==> src/rtl/change_dispense_ctrl.sv <==
// change_dispense_ctrl
//   Change dispenser sequencer. A Start in IDLE latches Cost/Paid, CHECK
//   classifies the payment, DISPENSE pays the change out one coin per
//   CoinValid/CoinReady handshake using a greedy quarter/dime/nickel choice
//   against the live coin box inventory, and FINISH pulses Done.
// Ports
//   clk, rst                      clock, synchronous active-high reset
//   Start, Cost, Paid             transaction request and operands (nickels)
//   LoadCoins, Load*              restock strobe and counts (IDLE only)
//   CoinReady / CoinValid,CoinOut coin ejector handshake, coin value in nickels
//   Quarters, Dimes, Nickels      live inventory
//   Remaining                     change still owed (nickels)
//   Busy, Done                    not-IDLE indicator, one-cycle end pulse
//   ExactAmmount, CoughUpMore,
//   NotEnoughChange               transaction status flags
module change_dispense_ctrl (
   input  logic       clk,
   input  logic       rst,
   input  logic       Start,
   input  logic [3:0] Cost,
   input  logic [3:0] Paid,
   input  logic       LoadCoins,
   input  logic [1:0] LoadQuarters,
   input  logic [1:0] LoadDimes,
   input  logic [1:0] LoadNickels,
   input  logic       CoinReady,
   output logic       CoinValid,
   output logic [2:0] CoinOut,
   output logic [1:0] Quarters,
   output logic [1:0] Dimes,
   output logic [1:0] Nickels,
   output logic [3:0] Remaining,
   output logic       Busy,
   output logic       Done,
   output logic       ExactAmmount,
   output logic       CoughUpMore,
   output logic       NotEnoughChange
);

   typedef enum logic [1:0] {IDLE, CHECK, DISPENSE, FINISH} state_t;

   localparam logic [2:0] COIN_Q = 3'b101;
   localparam logic [2:0] COIN_D = 3'b010;
   localparam logic [2:0] COIN_N = 3'b001;

   state_t     state;
   logic [3:0] cost_r, paid_r;
   logic [2:0] coin;
   logic [3:0] rem_next;

   // Greedy pick from registered state only, so the presented coin cannot
   // change while the ejector stalls. The chosen coin never exceeds Remaining.
   always_comb begin
      coin = 3'b000;
      if (state == DISPENSE && Remaining != 4'd0) begin
         if (Remaining >= 4'd5 && Quarters != 2'd0)   coin = COIN_Q;
         else if (Remaining >= 4'd2 && Dimes != 2'd0) coin = COIN_D;
         else if (Nickels != 2'd0)                    coin = COIN_N;
      end
   end

   assign CoinOut   = coin;
   assign CoinValid = (coin != 3'b000);
   assign Busy      = (state != IDLE);
   assign rem_next  = Remaining - {1'b0, coin};

   always_ff @(posedge clk) begin
      if (rst) begin
         state           <= IDLE;
         cost_r          <= '0;
         paid_r          <= '0;
         Remaining       <= '0;
         Quarters        <= '0;
         Dimes           <= '0;
         Nickels         <= '0;
         Done            <= 1'b0;
         ExactAmmount    <= 1'b0;
         CoughUpMore     <= 1'b0;
         NotEnoughChange <= 1'b0;
      end else begin
         case (state)
            IDLE: begin
               Done <= 1'b0;
               // Restock wins over Start in the same cycle.
               if (LoadCoins) begin
                  Quarters <= LoadQuarters;
                  Dimes    <= LoadDimes;
                  Nickels  <= LoadNickels;
               end else if (Start) begin
                  cost_r          <= Cost;
                  paid_r          <= Paid;
                  ExactAmmount    <= 1'b0;
                  CoughUpMore     <= 1'b0;
                  NotEnoughChange <= 1'b0;
                  state           <= CHECK;
               end
            end
            CHECK: begin
               if ({1'b0, paid_r} < {1'b0, cost_r}) begin
                  CoughUpMore <= 1'b1;
                  Remaining   <= '0;
                  Done        <= 1'b1;
                  state       <= FINISH;
               end else if (paid_r == cost_r) begin
                  ExactAmmount <= 1'b1;
                  Remaining    <= '0;
                  Done         <= 1'b1;
                  state        <= FINISH;
               end else begin
                  Remaining <= paid_r - cost_r;
                  state     <= DISPENSE;
               end
            end
            DISPENSE: begin
               if (coin == 3'b000) begin
                  // Change still owed but nothing in the box fits; coins
                  // already handed out stay handed out.
                  NotEnoughChange <= 1'b1;
                  Done            <= 1'b1;
                  state           <= FINISH;
               end else if (CoinReady) begin
                  case (coin)
                     COIN_Q:  Quarters <= Quarters - 2'd1;
                     COIN_D:  Dimes    <= Dimes - 2'd1;
                     default: Nickels  <= Nickels - 2'd1;
                  endcase
                  Remaining <= rem_next;
                  if (rem_next == 4'd0) begin
                     Done  <= 1'b1;
                     state <= FINISH;
                  end
               end
            end
            FINISH: begin
               Done  <= 1'b0;
               state <= IDLE;
            end
            default: state <= IDLE;
         endcase
      end
   end

endmodule

==> config.mk <==
export PLATFORM = asap7
export DESIGN_NAME = change_dispense_ctrl
export DESIGN_NICKNAME = d
export VERILOG_FILES = /design/src/rtl/change_dispense_ctrl.sv
export SDC_FILE = /design/constraint.sdc
export NUM_CORES = 1
export LEC_CHECK = 0
export BUFFER_PORTS_ARGS = -buffer_cell BUFx3_ASAP7_75t_R
export CAP_MARGIN = 20
export CORE_AREA = 1 1 7.4 12.4
export CORNER = TC
export DETAILED_ROUTE_END_ITERATION = 8
export DIE_AREA = 0 0 8.4 13.4
export PLACE_DENSITY = 0.61
export SYNTH_ARGS = -nofsm -noshare
export SYNTH_HDL_FRONTEND = slang
export SYNTH_SLANG_ARGS = --single-unit
==> constraint.sdc <==
# times in ps, capacitances in fF
create_clock -name clk -period 1050 [get_ports clk]
set_input_delay 315 -clock clk [delete_from_list [all_inputs] [get_ports clk]]
set_output_delay 315 -clock clk [all_outputs]
set_load 5 [all_outputs]
==> asap7_excerpts/config.mk <==
# Some lines of asap7/config.mk
# The design's config.mk overrides what is set with ?=.
export DONT_USE_CELLS          = *x1p*_ASAP7* *xp*_ASAP7*
export DONT_USE_CELLS          += SDF* ICG*
export IO_PLACER_H             ?= M4
export IO_PLACER_V             ?= M5
export PLACE_DENSITY ?= 0.60
export MIN_ROUTING_LAYER       ?= M2
export MIN_CLK_ROUTING_LAYER   ?= M4
export MAX_ROUTING_LAYER       ?= M7
==> asap7_excerpts/tech.lef <==
# Some lines of asap7/lef/asap7_tech_1x_201209.lef
LAYER M2
  TYPE ROUTING ;
  DIRECTION HORIZONTAL ;
  WIDTH 0.018 ;
  PITCH 0.045 0.036 ;
END M2
LAYER M3
  TYPE ROUTING ;
  DIRECTION VERTICAL ;
  PITCH 0.036 ;
  WIDTH 0.018 ;
END M3
LAYER M4
  TYPE ROUTING ;
  DIRECTION HORIZONTAL ;
  PITCH 0.048 ;
  WIDTH 0.024 ;
END M4
LAYER M5
  TYPE ROUTING ;
  DIRECTION VERTICAL ;
  PITCH 0.048 ;
  WIDTH 0.024 ;
END M5
LAYER M6
  TYPE ROUTING ;
  DIRECTION HORIZONTAL ;
  PITCH 0.064 ;
  WIDTH 0.032 ;
END M6
LAYER M7
  TYPE ROUTING ;
  DIRECTION VERTICAL ;
  PITCH 0.064 ;
  WIDTH 0.032 ;
  TYPE ROUTING ;
  DIRECTION VERTICAL ;
END M7
# Some lines of asap7/lef/asap7sc7p5t_28_R_1x_220121a.lef
SITE asap7sc7p5t
  CLASS CORE ;
  SIZE 0.054 BY 0.270 ;
END asap7sc7p5t
==> asap7_excerpts/setRC.tcl <==
# Some lines of asap7/setRC.tcl
# kohm/um and fF/um, for estimates until the routed wires are extracted.
set_layer_rc -layer M2 -resistance 4.62311E-02 -capacitance 1.84542E-01
set_layer_rc -layer M3 -resistance 3.63251E-02 -capacitance 1.53955E-01
set_layer_rc -layer M4 -resistance 2.03083E-02 -capacitance 1.89434E-01
set_layer_rc -layer M5 -resistance 1.93005E-02 -capacitance 1.71593E-01
set_layer_rc -layer M6 -resistance 1.18619E-02 -capacitance 1.76146E-01
set_layer_rc -layer M7 -resistance 1.25311E-02 -capacitance 1.47030E-01
set_wire_rc -signal -resistance 3.23151E-02 -capacitance 1.73323E-01
set_wire_rc -clock -resistance 5.13971E-02 -capacitance 1.44549E-01
==> asap7_excerpts/cells.lib <==
/* An excerpt, not the whole library; the values are those that the flow read. It holds, for a
   selection of cell families, the type with the most total area after synthesis of the first run.
   It also covers part of the worst setup path after layout of the first run. Some of that path's
   arcs have their delay table, with only the index points near the path's slews and loads. Further
   tables are examples, with their first few index points only. All files have the units and
   conditions of the first. Other cells, attributes and tables are omitted. */
/* asap7/lib/NLDM/asap7sc7p5t_INVBUF_RVT_TT_nldm_220122.lib.gz */
library (asap7sc7p5t_INVBUF_RVT_TT_nldm_211120) {
  delay_model : table_lookup;
  capacitive_load_unit (1,ff);
  leakage_power_unit : "1pW";
  time_unit : "1ps";
  voltage_unit : "1V";
  nom_temperature : 25;
  nom_voltage : 0.7;
  operating_conditions (PVT_0P7V_25C) {
    process : 1;
    temperature : 25;
    voltage : 0.7;
  }
  lu_table_template (delay_template_7x7_x1) {
    variable_1 : input_net_transition;
    variable_2 : total_output_net_capacitance;
  }
  cell (BUFx3_ASAP7_75t_R) {
    area : 0.08748;
    pin (Y) {
      direction : output;
      function : "A";
      timing () {
        related_pin : "A";
        timing_sense : positive_unate;
        timing_type : combinational;
        cell_rise (delay_template_7x7_x1) {
          index_1 ("20, 40, 80");
          index_2 ("2.88, 5.76");
          values ( \
            "22.7706, 26.961", \
            "28.069, 32.3295", \
            "35.2581, 39.5581" \
          );
        }
      }
    }
    pin (A) {
      direction : input;
      capacitance : 0.62959;
    }
  }
  cell (INVx1_ASAP7_75t_R) {
    area : 0.04374;
    leakage_power () {
      value : 51.1588;
    }
    pin (Y) {
      direction : output;
      function : "!A";
      timing () {
        related_pin : "A";
        timing_sense : negative_unate;
        timing_type : combinational;
        cell_fall (delay_template_7x7_x1) {
          index_1 ("40, 80, 160");
          index_2 ("1.44, 2.88, 5.76");
          values ( \
            "17.8226, 24.5832, 35.049", \
            "23.7179, 33.1966, 47.1425", \
            "31.2389, 44.3655, 63.7283" \
          );
        }
      }
    }
    pin (A) {
      direction : input;
      capacitance : 0.619928;
    }
  }
}
/* asap7/lib/NLDM/asap7sc7p5t_OA_RVT_TT_nldm_211120.lib.gz */
library (asap7sc7p5t_OA_RVT_TT_nldm_211120) {
  power_lut_template (power_template_7x7_x1) {
    variable_1 : input_transition_time;
    variable_2 : total_output_net_capacitance;
  }
  cell (OA211x2_ASAP7_75t_R) {
    area : 0.11664;
    leakage_power () {
      value : 158.446;
    }
    pin (Y) {
      direction : output;
      function : "(A1 * B * C) + (A2 * B * C)";
      internal_power () {
        related_pin : "C";
        when : "(!A1 * A2 * B)";
        rise_power (power_template_7x7_x1) {
          index_1 ("5, 10");
          index_2 ("1.44, 2.88");
          values ( \
            "0.182451, 0.188444", \
            "0.18054, 0.186668" \
          );
        }
      }
    }
    pin (A1) {
      direction : input;
      capacitance : 0.488092;
    }
    pin (A2) {
      direction : input;
      capacitance : 0.516908;
    }
    pin (B) {
      direction : input;
      capacitance : 0.393812;
    }
    pin (C) {
      direction : input;
      capacitance : 0.404454;
    }
  }
}
/* asap7/lib/NLDM/asap7sc7p5t_SEQ_RVT_TT_nldm_220123.lib */
library (asap7sc7p5t_SEQ_RVT_TT_nldm_220123) {
  lu_table_template (delay_template_7x7) {
    variable_1 : input_net_transition;
    variable_2 : total_output_net_capacitance;
  }
  power_lut_template (passive_power_template_7x1) {
    variable_1 : input_transition_time;
  }
  cell (DFFHQNx1_ASAP7_75t_R) {
    area : 0.2916;
    leakage_power () {
      value : 229.737;
    }
    pin (QN) {
      direction : output;
      function : "IQN";
      timing () {
        related_pin : "CLK";
        timing_sense : non_unate;
        timing_type : rising_edge;
        cell_rise (delay_template_7x7) {
          index_1 ("20, 40, 80");
          index_2 ("2.88, 5.76, 11.52");
          values ( \
            "64.6866, 77.9935, 101.628", \
            "70.0953, 83.3979, 107.046", \
            "77.5282, 90.8352, 114.478" \
          );
        }
      }
    }
    pin (CLK) {
      direction : input;
      capacitance : 0.474736;
      internal_power () {
        when : "(!D * !QN)";
        fall_power (passive_power_template_7x1) {
          index_1 ("5, 10");
          values ( \
            "0.573837, 0.570405" \
          );
        }
      }
    }
    pin (D) {
      direction : input;
      capacitance : 0.558822;
    }
    ff (IQN,IQNN) {
      clocked_on : "CLK";
      next_state : "!D";
    }
  }
}
/* asap7/lib/NLDM/asap7sc7p5t_SIMPLE_RVT_TT_nldm_211120.lib.gz */
library (asap7sc7p5t_SIMPLE_RVT_TT_nldm_211120) {
  lu_table_template (delay_template_7x7_x1) {
    variable_1 : input_net_transition;
    variable_2 : total_output_net_capacitance;
  }
  cell (AND3x1_ASAP7_75t_R) {
    area : 0.08748;
    pin (Y) {
      direction : output;
      function : "(A * B * C)";
      timing () {
        related_pin : "A";
        timing_sense : positive_unate;
        timing_type : combinational;
        cell_rise (delay_template_7x7_x1) {
          index_1 ("40, 80, 160");
          index_2 ("5.76, 11.52");
          values ( \
            "53.1461, 75.9972", \
            "60.032, 83.1851", \
            "69.4922, 92.6312" \
          );
        }
      }
    }
    pin (A) {
      direction : input;
      capacitance : 0.589755;
    }
    pin (B) {
      direction : input;
      capacitance : 0.553015;
    }
    pin (C) {
      direction : input;
      capacitance : 0.55229;
    }
  }
  cell (NAND2x1_ASAP7_75t_R) {
    area : 0.08748;
    leakage_power () {
      value : 91.2355;
    }
    pin (Y) {
      direction : output;
      function : "(!A) + (!B)";
    }
    pin (A) {
      direction : input;
      capacitance : 0.990183;
    }
    pin (B) {
      direction : input;
      capacitance : 0.990331;
    }
  }
  cell (NOR3x1_ASAP7_75t_R) {
    area : 0.16038;
    pin (Y) {
      direction : output;
      function : "(!A * !B * !C)";
      timing () {
        related_pin : "A";
        timing_sense : negative_unate;
        timing_type : combinational;
        cell_rise (delay_template_7x7_x1) {
          index_1 ("40, 80");
          index_2 ("2.88, 5.76, 11.52");
          values ( \
            "27.8923, 39.7806, 62.6115", \
            "35.5228, 50.9771, 74.9827" \
          );
        }
      }
    }
    pin (A) {
      direction : input;
      capacitance : 1.31584;
    }
    pin (B) {
      direction : input;
      capacitance : 1.27821;
    }
    pin (C) {
      direction : input;
      capacitance : 1.2352;
    }
  }
}
== Word-level counts from Yosys, hierarchy flattened ==
Index checks and enable logic that the tools add are counted.
Word-level totals
  register bits after elaboration: 24
  input port bits: 19
  output and inout bits: 19
  logic and storage cells: 114
Operators by class
  $add $sub $neg: 5
  magnitude comparators: 3
  equal/unequal tests: 21
  mux-type cells: 46
  bitwise gates (word level): 1
  reduce and logical (&&, ||, !) cells: 27
Operators by type and width (number)
  $mux 2: 18
  $reduce_and 5->1: 4
  $ne 2x2->1 const B: 9
  $mux 4: 4
  $reduce_bool 2->1: 7
  $mux 1: 13
  $pmux 2 s2: 3
  $reduce_and 4->1: 3
  $reduce_and 3->1: 3
  $pmux 2 s4: 1
  $pmux 4 s2: 1
  $mux 3: 2
  $ne 2x1->1 const B: 3
  $pmux 1 s2: 3
  $sub 2x1->2 const B: 3
  $eq 2x2->1 const B: 2
  $eq 4x4->1: 1
  $ge 4x2->1 const B: 1
  $ge 4x3->1 const B: 1
  $logic_not 4->1: 1
  $lt 4x4->1: 1
  $reduce_bool 4->1: 1
  $reduce_or 2->1: 2
  $sub 4x3->4: 1
  other kinds (13): 15

== Longest topological paths before layout ==
Gate-level depths: netlist of the first run.
  depth after elaboration: 11
  depth in mapped cells: 11
  gate-level depth less buffers: 9

== Worst setup path before layout of the first run ==
OpenSTA, ideal clock, no wires.
  path type: flip-flop to output port
  start point: register Remaining[1]
  end point: output CoinValid
  data arrival time: 200.7 ps
  required time: 735.0 ps
  path slack: 534.3 ps
  stages on the path, launching flop included: 5
  buffers on the path: 0
  cell sequence: DFFHQNx1 -> AND4x2 -> OR3x1 -> AO31x2 -> INVx1
On the way
  cells in the longest elaborated chain, start to end: 6
  elaborated cells between the ends (all ways): 10
  those cells by class: order compare (2); mux (3); reduce/logical (5)
RTL lines
  from (decl): line 32  | output logic [3:0] Remaining,
  from (signal assigned): line 110  | Remaining <= paid_r - cost_r;
  from (signal assigned): line 127  | Remaining <= rem_next;
  $ge 4x2->1: line 57  | else if (Remaining >= 4'd2 && Dimes != 2'd0) coin = COIN_D;
  $logic_and 1x1->1: line 57
  $mux 2: line 57
  $mux 3: line 56  | if (Remaining >= 4'd5 && Quarters != 2'd0) coin = COIN_Q;
  $mux 3 (*): line 55  | if (state == DISPENSE && Remaining != 4'd0) begin
  $reduce_bool 3->1 (*): line 63  | assign CoinValid = (coin != 3'b000);
  to (decl): line 27  | output logic CoinValid,
Every way passes the cells marked *; elsewhere a longest branch is shown, timed or not.

== Worst setup path after layout of the first run ==
  start point: register state[0]
  end point: output CoinOut[1]
On the way
  cells in the longest elaborated chain, start to end: 3
RTL lines
  from (decl): line 46  | state_t state;
  from (signal assigned): line 69  | state <= IDLE;
  from (signal assigned): line 95  | state <= CHECK;
  from (signal assigned): line 103  | state <= FINISH;
  $eq 2x2->1: line 55
  $logic_and 1x1->1: line 55
  $mux 3: line 55
  to (decl): line 28  | output logic [2:0] CoinOut,
Every way passes these cells.

== Use of the excerpt's cells after synthesis of the first run ==
Instances and area
  DFFHQNx1: number 24, area 6.998 µm²
  OA211x2: number 15, area 1.750 µm²
  NAND2x1: number 19, area 1.662 µm²
  INVx1: number 29, area 1.268 µm²
  AND3x1: number 10, area 0.875 µm²
  NOR3x1: number 1, area 0.160 µm²
  BUFx3: number 1, area 0.087 µm²
  types not in the excerpt (32): number 96, area 11.445 µm²
  total: number 195, area 24.247 µm²

== Slew, load and delay along the final worst setup path of the first run ==
Loads are pin plus wire capacitance. Wire resistance can move a delay away from a plain table lookup.
Launch
  path type: flip-flop to output port
  clock arrival at the launching flip-flop: 55.5 ps
Arcs
  DFFHQNx1: pins CLK to QN, edge in and out rise to rise, wire delay to the input 0.0 ps, input transition 27.7 ps, fanout 10, load capacitance 7.81 fF, cell delay 88.2 ps
  INVx1: pins A to Y, edge in and out rise to fall, wire delay to the input 0.4 ps, input transition 80.7 ps, fanout 4, load capacitance 3.76 fF, cell delay 37.4 ps
  NOR3x1: pins A to Y, edge in and out fall to rise, wire delay to the input 0.4 ps, input transition 44.9 ps, fanout 4, load capacitance 3.05 fF, cell delay 29.5 ps
  AND3x1: pins A to Y, edge in and out rise to rise, wire delay to the input 0.2 ps, input transition 43.4 ps, fanout 6, load capacitance 6.24 fF, cell delay 55.4 ps
  BUFx3: pins A to Y, edge in and out rise to rise, wire delay to the input 0.5 ps, input transition 62.0 ps, fanout 1, load capacitance 5.17 fF, cell delay 35.2 ps
End of the path
  data arrival time: 303.2 ps
  required time: 735.0 ps
  path slack: 431.8 ps

==> results_dict.tcl, run 1 <==
set metrics [dict create \
    regToRegEndpoint "state[0]$_SDFFE_PP0P_" \
    clock-sinks 24 \
    register_area_um2 7.00 \
    drt_iter0_markers 38 \
    clkLatencyLatePin_ps 56 \
    path_clk_slew_ps 28 \
    synth_fp_nets 217 \
    syn_inst 195 \
    finalClockSkew_ps 3.15 \
    ir_drop_mv 0.806 \
    place_congestion 0.530 \
    crit_required_ps 735 \
    post-place-cells 303 \
    finalHoldViolCount 0 \
    dr.pass1.iters 2 \
    ys_seq_area_share_pct 28.9 \
    gr-total-overflow 0 \
    clockBufferDepth 2 \
    status "completed" \
    cts_resized 0 \
    crit_fanout 10 \
    fillCellCount 387 \
    end_kind "output port" \
    die_area_um2 113 \
    period_needed_ps 618 \
    start_kind "flip-flop" \
    nNetsFinal 248 \
    grt_pass1_vias 1804 \
    die_x_um 8.40 \
    routed_via_density 5.74 \
    drc_errors 0 \
    wl_per_cell_um 1.67 \
    cts_setup_buffers 0 \
    fmax_mhz 1620 \
    initial_utilization_pct 34.4 \
    syn_to_final_growth_pct 19.4 \
    critical_path_class "flip-flop to output port" \
    holdBufCountCts 0 \
    hpwl_um 406 \
    die_h_um 13.4 \
    hold_end "NotEnoughChange$_SDFFE_PP0P_" \
    layout-drive-gt1-share_pct 44.4 \
    powerDensity_nw_per_um2 3700 \
    coreArea_um2 70.5 \
    netlist-cell-type-count 39 \
    tightest_slew_ps 139 \
    port_buffers 37 \
    hold_class "flip-flop to flip-flop" \
    numCtsBuffers 3 \
    htreeDepth 1 \
    post-route-period-util_pct 58.9 \
    tritoncts "built" \
    rr_worst_depth 9 \
    rrSetupSlack_ps 630 \
    cp-startpoint "state[0]$_SDFFE_PP0P_" \
    rows 41 \
    drv_cap 0 \
    wl_um 512 \
    avgSynthCellArea_um2 0.124 \
    grt_max_degree 20 \
    grt_pass1_wl_um 840 \
    whs_path_depth 2 \
    via_count 1763 \
    rsz0062_at_grt "no" \
    ioPinCount 38 \
    instances_no_fill 307 \
    postRouteAntennaNets 0 \
    ys_warn_count 1 \
    min_from "NotEnoughChange$_SDFFE_PP0P_" \
    regToRegStartpoint "state[0]$_SDFFE_PP0P_" \
    max_slew_margin_pct 56.5 \
    fin_tns_setup_ps 0 \
    crit_arrival_ps 303 \
    report.final.slew_viol_count 0 \
    grt_usage_pct 6.01 \
    leakagePower_nw 25.2 \
    multi_input_area_um2 14.6 \
    netlist_area_um2 24.2 \
    clock-root-buffer "BUFx4" \
    setup-violations-final 0 \
    ys_seq_elements 24 \
    n_antenna_cell 0 \
]
==> routing by layer <==
metal  track usage, %  vias up  routed length (µm)
M6                  0        0                   0
M7                  0        -                   0
M2               11.4      956                 176
M1                  -      715                   -
M4               1.82       20                  37
M3               13.3       72                 276
M5               2.57        0                  21
==> metrics by stage <==
| stage | cell area, µm² | hold slack (ps) | setup WS, ps | power [mW] | util, % |
|---|---|---|---|---|---|
| after global routing | 29.0 | 73.4 | 420 | 0.111 | 41.1 |
| after floorplan | 24.2 | 67.6 | 534 | 0.0867 | - |
| after global placement | 28.6 | 70.7 | 500 | 0.0936 | 40.5 |
| final | 29.0 | 70.0 | 432 | 0.107 | 41.1 |
| after detailed placement | 28.6 | 70.3 | 495 | 0.0936 | 40.5 |
| after CTS | 29.0 | 70.3 | 430 | 0.108 | 41.1 |
==> synth_stat cells <==
| master | n | area, µm² |
|---|---|---|
| OAI22x1 | 3 | 0.437 |
| AND2x4 | 2 | 0.292 |
| NOR2x1 | 2 | 0.175 |
| OR2x2 | 5 | 0.437 |
| OA31x2 | 1 | 0.219 |
| AO21x1 | 10 | 0.875 |
| AO32x2 | 1 | 0.131 |
| NOR3x1 | 1 | 0.160 |
| AOI21x1 | 6 | 0.700 |
| OA21x2 | 10 | 1.02 |
| FAx1 | 3 | 0.612 |
| BUFx4f | 1 | 0.117 |
| AND4x2 | 2 | 0.233 |
| INVx1 | 29 | 1.27 |
| OR3x1 | 5 | 0.437 |
| AND3x2 | 1 | 0.102 |
| AO221x1 | 2 | 0.292 |
| XNOR2x1 | 1 | 0.175 |
| AO32x1 | 1 | 0.117 |
| NAND2x1 | 19 | 1.66 |
| XNOR2x2 | 2 | 0.321 |
| OAI21x1 | 1 | 0.117 |
| OR4x1 | 2 | 0.204 |
| BUFx2 | 3 | 0.219 |
| AOI22x1 | 1 | 0.146 |
| AND3x1 | 10 | 0.875 |
| AOI221x1 | 2 | 0.408 |
| BUFx6f | 6 | 0.875 |
| MAJx2 | 1 | 0.131 |
| XOR2x2 | 5 | 0.802 |
| AND2x2 | 11 | 0.962 |
| AO31x2 | 1 | 0.233 |
| DFFHQNx1 | 24 | 7.00 |
| OA211x2 | 15 | 1.75 |
| AO22x1 | 1 | 0.131 |
| NAND3x1 | 2 | 0.321 |
| AO22x2 | 1 | 0.146 |
| INVx2 | 1 | 0.0583 |
| BUFx3 | 1 | 0.0875 |
==> critical path, cell delays in order (launching register included) <==
cell	delay, ps
DFFHQNx1	88
INVx1	37
NOR3x1	29
AND3x1	55
BUFx3	35
==> placed cells by master, fill, tap and decap left out, types with 2 or more instances in the layout <==
master and count:
AND2x2 11, AND2x4 2, AND3x1 10, AND4x2 2
AO21x1 10, AO221x1 2, AOI21x1 6, AOI221x1 2
BUFx3 37, BUFx4 3, DFFHQNx1 24, FAx1 3
INVx1 29, NAND2x1 19, NAND3x1 2, NOR2x1 2
OA211x2 15, OA21x2 10, OAI22x1 3, OR2x2 5
OR3x1 5, OR4x1 2, XNOR2x2 2, XOR2x2 5
==> sequential cells by signal, indices dropped and copies added, names as in the netlist <==
| signal | flops |
|---|---|
| paid_r | 4 |
| state | 2 |
| CoughUpMore | 1 |
| Nickels | 2 |
| Done | 1 |
| ExactAmmount | 1 |
| NotEnoughChange | 1 |
| cost_r | 4 |
| Remaining | 4 |
| Dimes | 2 |
| Quarters | 2 |
==> power breakdown <==
part | total [mW] | internal, mW | switching (mW)
clock | 0.0148 | 0.00563 | 0.00921
sequential | 0.0403 | 0.0337 | 0.00654
combinational | 0.0520 | 0.0253 | 0.0266
total | 0.107 | 0.0647 | 0.0424
==> how the worst max path moves through the flow <==
stage | to | slack, ps | depth (start not counted)
floorplan | CoinValid | 534 | 4
global placement | CoinOut[1] | 500 | 4
detailed placement | CoinOut[1] | 495 | 4
CTS | CoinOut[1] | 430 | 4
global route | CoinOut[1] | 420 | 4
finish | CoinOut[1] | 432 | 4
==> final cells by class <==
cell class	count	area share [%]
inverters	30	4.58
clock buffers	3	1.06
flip-flops and latches	24	24.2
multi-input cells	130	50.5
repair buffers	37	11.2
well taps	82	8.26
clock inverters	1	0.252
==> kinds of logic after synthesis <==
group / count (synthesis) / synth area share [%]
flip-flops: 24 / 28.9
AND/OR/NAND/NOR: 62 / 24.2
AO/OA/AOI/OAI: 56 / 27.7
XOR/XNOR: 8 / 5.35
buffers and inverters: 41 / 10.8
adder cells (fa/ha/maj): 4 / 3.07
Note: power is estimated with default switching activity, not from simulation.
==> inputs of run 2 (changes only) <==
PLACE_DENSITY = 0.63   (was 0.61)
clock period = 550 ps   (was 1050 ps; I/O delays follow)
==> results_dict.tcl, run 2 (synthesis gave the netlist of run 1 again) <==
set metrics [dict create \
    post-route-period-util_pct 85.2 \
    post-route-util_pct 41.1 \
    cts_resized 0 \
    hold_class "flip-flop to flip-flop" \
    final_cell_mix "37 x BUFx3, 29 x INVx1, 24 x DFFHQNx1" \
    grt_usage_pct 5.90 \
    clkPwrFrac_pct 13.9 \
    rr_worst_depth 9 \
    crit_required_ps 385 \
    grt_max_degree 20 \
    postRouteAntennaNets 0 \
    cpMaxStageDelayCell "DFFHQNx1" \
    syn_to_final_growth_pct 19.4 \
    drc_errors 0 \
    layout_commonest_cell "BUFx3" \
    holdBufCountCts 0 \
    path_clk_slew_ps 27 \
    rrSetupSlack_ps 137 \
    cp_num_cells 4 \
    setup-violations-final 0 \
    cp-startpoint "state[0]$_SDFFE_PP0P_" \
    crit_path_max_incr_delay_ps 89 \
    fin_tns_setup_ps 0 \
    place_congestion 0.520 \
    hpwl_um 406 \
    htreeDepth 1 \
    die_x_um 8.40 \
    comb_power_share_pct 48.6 \
    critical_path_class "flip-flop to output port" \
    clock-sinks 24 \
    top_regs "Remaining x4, cost_r x4, paid_r x4" \
    report.final.slew_viol_count 0 \
    clkLatencyLatePin_ps 55 \
    grt_pass1_vias 1750 \
    p_seq_share_pct 37.5 \
    post-place-cells 303 \
    routed_via_density 5.73 \
    multi_input_area_um2 14.6 \
    clock-root-buffer "BUFx4" \
    nNetsFinal 248 \
    clockBufferDepth 2 \
    wl_per_cell_um 1.67 \
    switchingPower_uw 81.3 \
    ioPinCount 38 \
    min_from "NotEnoughChange$_SDFFE_PP0P_" \
    intPower_uw 123 \
    regToRegEndpoint "state[0]$_SDFFE_PP0P_" \
    switching_share_pct 39.7 \
    regToRegStartpoint "state[0]$_SDFFE_PP0P_" \
    finalClockSkew_ps 2.97 \
    end_kind "output port" \
    initial_utilization_pct 34.4 \
    layout-drive-gt1-share_pct 44.4 \
    critPathTopFamily "flip-flops" \
    rows 41 \
    die_area_um2 113 \
    tritoncts "built" \
    rsz0062_at_grt "no" \
    finalHoldViolCount 0 \
    crit_chain "INVx1, NOR3x1, AND3x1, BUFx3" \
    critPathCapture "CoinOut[1]" \
    period_needed_ps 469 \
    instances_no_fill 307 \
    drt_iter0_markers 52 \
    p_total_uw 205 \
    via_count 1758 \
    coreArea_um2 70.5 \
    ir_drop_mv 1.30 \
    crit_buf_inv 2 \
    drv_cap 0 \
    n_antenna_cell 0 \
    leakagePower_nw 25.2 \
    wl_um 513 \
    status "completed" \
    crit_fanout 10 \
    start_kind "flip-flop" \
    cts_setup_buffers 0 \
    max_slew_margin_pct 57.6 \
    numCtsBuffers 3 \
    register_area_um2 7.00 \
    whs_ps 69.7 \
    grt_pass1_wl_um 821 \
    powerDensity_nw_per_um2 7070 \
    port_buffers 37 \
    gr-total-overflow 0 \
    tightest_slew_ps 136 \
    fmax_mhz 2130 \
    fillCellCount 373 \
    crit_arrival_ps 304 \
    dr.pass1.iters 4 \
    die_h_um 13.4 \
]
==> run 2: cell counts in the layout (fill, tap and decap cells not counted) <==
Identical to the previous run, type by type.
==> run 2: how the worst min path moves through the flow <==
stage / endpoint / slack, ps / depth (start not counted)
after floorplan: NotEnoughChange$_SDFFE_PP0P_ / 68 / 2
after global placement: NotEnoughChange$_SDFFE_PP0P_ / 70 / 2
after detailed placement: ExactAmmount$_SDFFE_PP0P_ / 70 / 2
after CTS: ExactAmmount$_SDFFE_PP0P_ / 70 / 2
after global routing: CoughUpMore$_SDFFE_PP0P_ / 72 / 2
final: NotEnoughChange$_SDFFE_PP0P_ / 70 / 2
==> run 2: through the flow <==
stage	setup slack, ps	area [µm²]
after floorplan	168	24.2
after global placement	139	28.6
after detailed placement	134	28.6
after CTS	81.2	29.0
after global routing	69.5	29.0
final	81.4	29.0
==> run 2: layout make-up <==
| cell class | instances | share of cell area [%] |
|---|---|---|
| repair buffers | 37 | 11.2 |
| well taps | 82 | 8.26 |
| inverters | 30 | 4.58 |
| flip-flops and latches | 24 | 24.2 |
| clock buffers | 3 | 1.06 |
| multi-input cells | 130 | 50.5 |
| clock inverters | 1 | 0.252 |
==> run 2: layer usage <==
layer | wire length [µm] | GRT usage [%] | share of wire [%]
M6 | 0 | 0 | 0
M4 | 40 | 1.89 | 7.8
M7 | 0 | 0 | 0
M2 | 178 | 11.3 | 35
M5 | 20 | 2.57 | 3.9
M3 | 274 | 12.9 | 53
==> run 2: worst min-delay path: stages (launching register included) <==
cell,delay [ps]
DFFHQNx1,57
OAI22x1,11
AND2x2,19
==> run 2: power groups by stage <==
stage | sequential [mW] | combinational (mW) | clock [mW]
2_1_floorplan | 0.0730 | 0.0926 | 0
3_3_place_gp | 0.0792 | 0.0992 | 0
3_5_place_dp | 0.0793 | 0.0993 | 0
4_1_cts | 0.0769 | 0.0998 | 0.0291
5_1_grt | 0.0777 | 0.104 | 0.0305
6_report | 0.0769 | 0.0995 | 0.0284
==> inputs of run 3 (changes only) <==
clock period = 430 ps   (was 550 ps; I/O delays follow)
==> results_dict.tcl, run 3 (synthesis gave the netlist of run 1 again) <==
set metrics [dict create \
    end_kind "output port" \
    htreeDepth 1 \
    rsz0062_at_grt "no" \
    die_x_um 8.40 \
    clockBufferDepth 2 \
    grt_pass1_vias 1808 \
    numCtsBuffers 3 \
    coreArea_um2 70.5 \
    layout_commonest_cell "BUFx3" \
    initial_utilization_pct 34.4 \
    wl_um 530 \
    syn_to_final_growth_pct 22.9 \
    port_buffers 37 \
    post-route-period-util_pct 98.0 \
    n_antenna_cell 0 \
    die_area_um2 113 \
    dr.pass1.iters 2 \
    crit_chain "AO32x2, INVx1, AND3x1, BUFx3, BUFx3" \
    path_clk_slew_ps 28 \
    die_h_um 13.4 \
    rows 41 \
    drc_errors 0 \
    report.final.slew_viol_count 0 \
    grt_pass1_wl_um 844 \
    critical_path_class "flip-flop to output port" \
    hold_class "flip-flop to flip-flop" \
    layout-drive-gt1-share_pct 48.3 \
    grt_max_degree 20 \
    path_common_cell "BUFx3" \
    via_count 1794 \
    nNetsFinal 257 \
    drt_iter0_markers 19 \
    routed_via_density 5.68 \
    grt_usage_pct 5.98 \
    period_needed_ps 422 \
    top_regs "Remaining x4, cost_r x4, paid_r x4" \
    finalHoldViolCount 0 \
    cpMaxStageDelayCell "DFFHQNx2" \
    postRouteAntennaNets 0 \
    start_kind "flip-flop" \
    drv_cap 0 \
    place_congestion 0.544 \
    hpwl_um 417 \
    gr-total-overflow 0 \
    setup-violations-final 0 \
    ioPinCount 38 \
    crit_arrival_ps 293 \
    clkLatencyLatePin_ps 56 \
    crit_path_max_incr_delay_ps 81 \
    wl_per_cell_um 1.68 \
    tightest_slew_ps 121 \
    fmax_mhz 2370 \
    finalClockSkew_ps 3.61 \
    powerDensity_nw_per_um2 9020 \
    fin_tns_setup_ps 0 \
    clock-root-buffer "BUFx4" \
    final_cell_mix "46 x BUFx3, 29 x INVx1, 20 x DFFHQNx1" \
    crit_fanout 8 \
    leakagePower_nw 26.9 \
    crit_required_ps 301 \
    tritoncts "built" \
    p_total_uw 269 \
    status "completed" \
    max_slew_margin_pct 62.3 \
    clock-sinks 24 \
    ir_drop_mv 2.02 \
]
## run 3: cell count changes in the layout (fill, tap and decap cells not counted)
cell / delta
BUFx3: +9
DFFHQNx1: -4
DFFHQNx2: +4
## run 3: area by class of cell
cell class                      count  area [µm²]
Fill cell                         375        40.7
Multi-Input combinational cell    130        14.6
Sequential cell                    24        7.06
Timing Repair Buffer               46        4.02
Tap cell                           82        2.39
Inverter                           30        1.33
Clock buffer                        3       0.306
Clock inverter                      1      0.0729
## run 3: where the power goes
| group | switching, mW | internal, mW | total [mW] |
|---|---|---|---|
| registers | 0.0133 | 0.0829 | 0.0962 |
| logic | 0.0692 | 0.0668 | 0.136 |
| clock network | 0.0228 | 0.0138 | 0.0365 |
## run 3: critical path, delay by kind of cell, from the launching register on
| family | cells | cell delay (ps) |
|---|---|---|
| compound gates | 1 | 52 |
| buf+inv | 3 | 67 |
| simple gates | 1 | 36 |
| flops | 1 | 81 |
## run 3: path summary, 6_finish.rpt
kind,startpoint,end,slack (ps),depth (start not counted)
max,Remaining[1]$_SDFFE_PP0P_,CoinOut[1],8,5
min,NotEnoughChange$_SDFFE_PP0P_,NotEnoughChange$_SDFFE_PP0P_,69,2
max reg2reg,Remaining[0]$_SDFFE_PP0P_,state[0]$_SDFFE_PP0P_,54,9
min reg2reg,NotEnoughChange$_SDFFE_PP0P_,NotEnoughChange$_SDFFE_PP0P_,69,2
## run 3: what timing repair did
| item | CTS | global route |
|---|---|---|
| gates cloned | 0 | 0 |
| gates resized for setup | 2 | 2 |
| setup buffers | 0 | 5 |
| endpoints found under the setup margin | 1 | 1 |
| hold buffers | 0 | 0 |
## run 3: layer usage
layer,track usage (%),wire [µm],vias to the layer above
M7,0,0,-
M6,0,0,0
M5,2.65,26,0
M4,1.97,43,26
M3,13.1,282,97
M2,11.3,179,939
M1,-,-,732
## run 3: per-stage QoR
| stage | cells | hold slack, ps | instance area, µm² | setup WS (ps) | utilization, % |
|---|---|---|---|---|---|
| after floorplan | 195 | 67.6 | 24.2 | 48.2 | - |
| after global placement | 307 | 70.5 | 28.9 | 46.6 | 41.0 |
| after detailed placement | 307 | 69.7 | 28.9 | 43.4 | 41.0 |
| after CTS | 311 | 69.8 | 29.3 | 4.16 | 41.6 |
| after global routing | 316 | 71.6 | 29.8 | 1.81 | 42.2 |
| final | 316 | 69.4 | 29.8 | 8.47 | 42.2 |
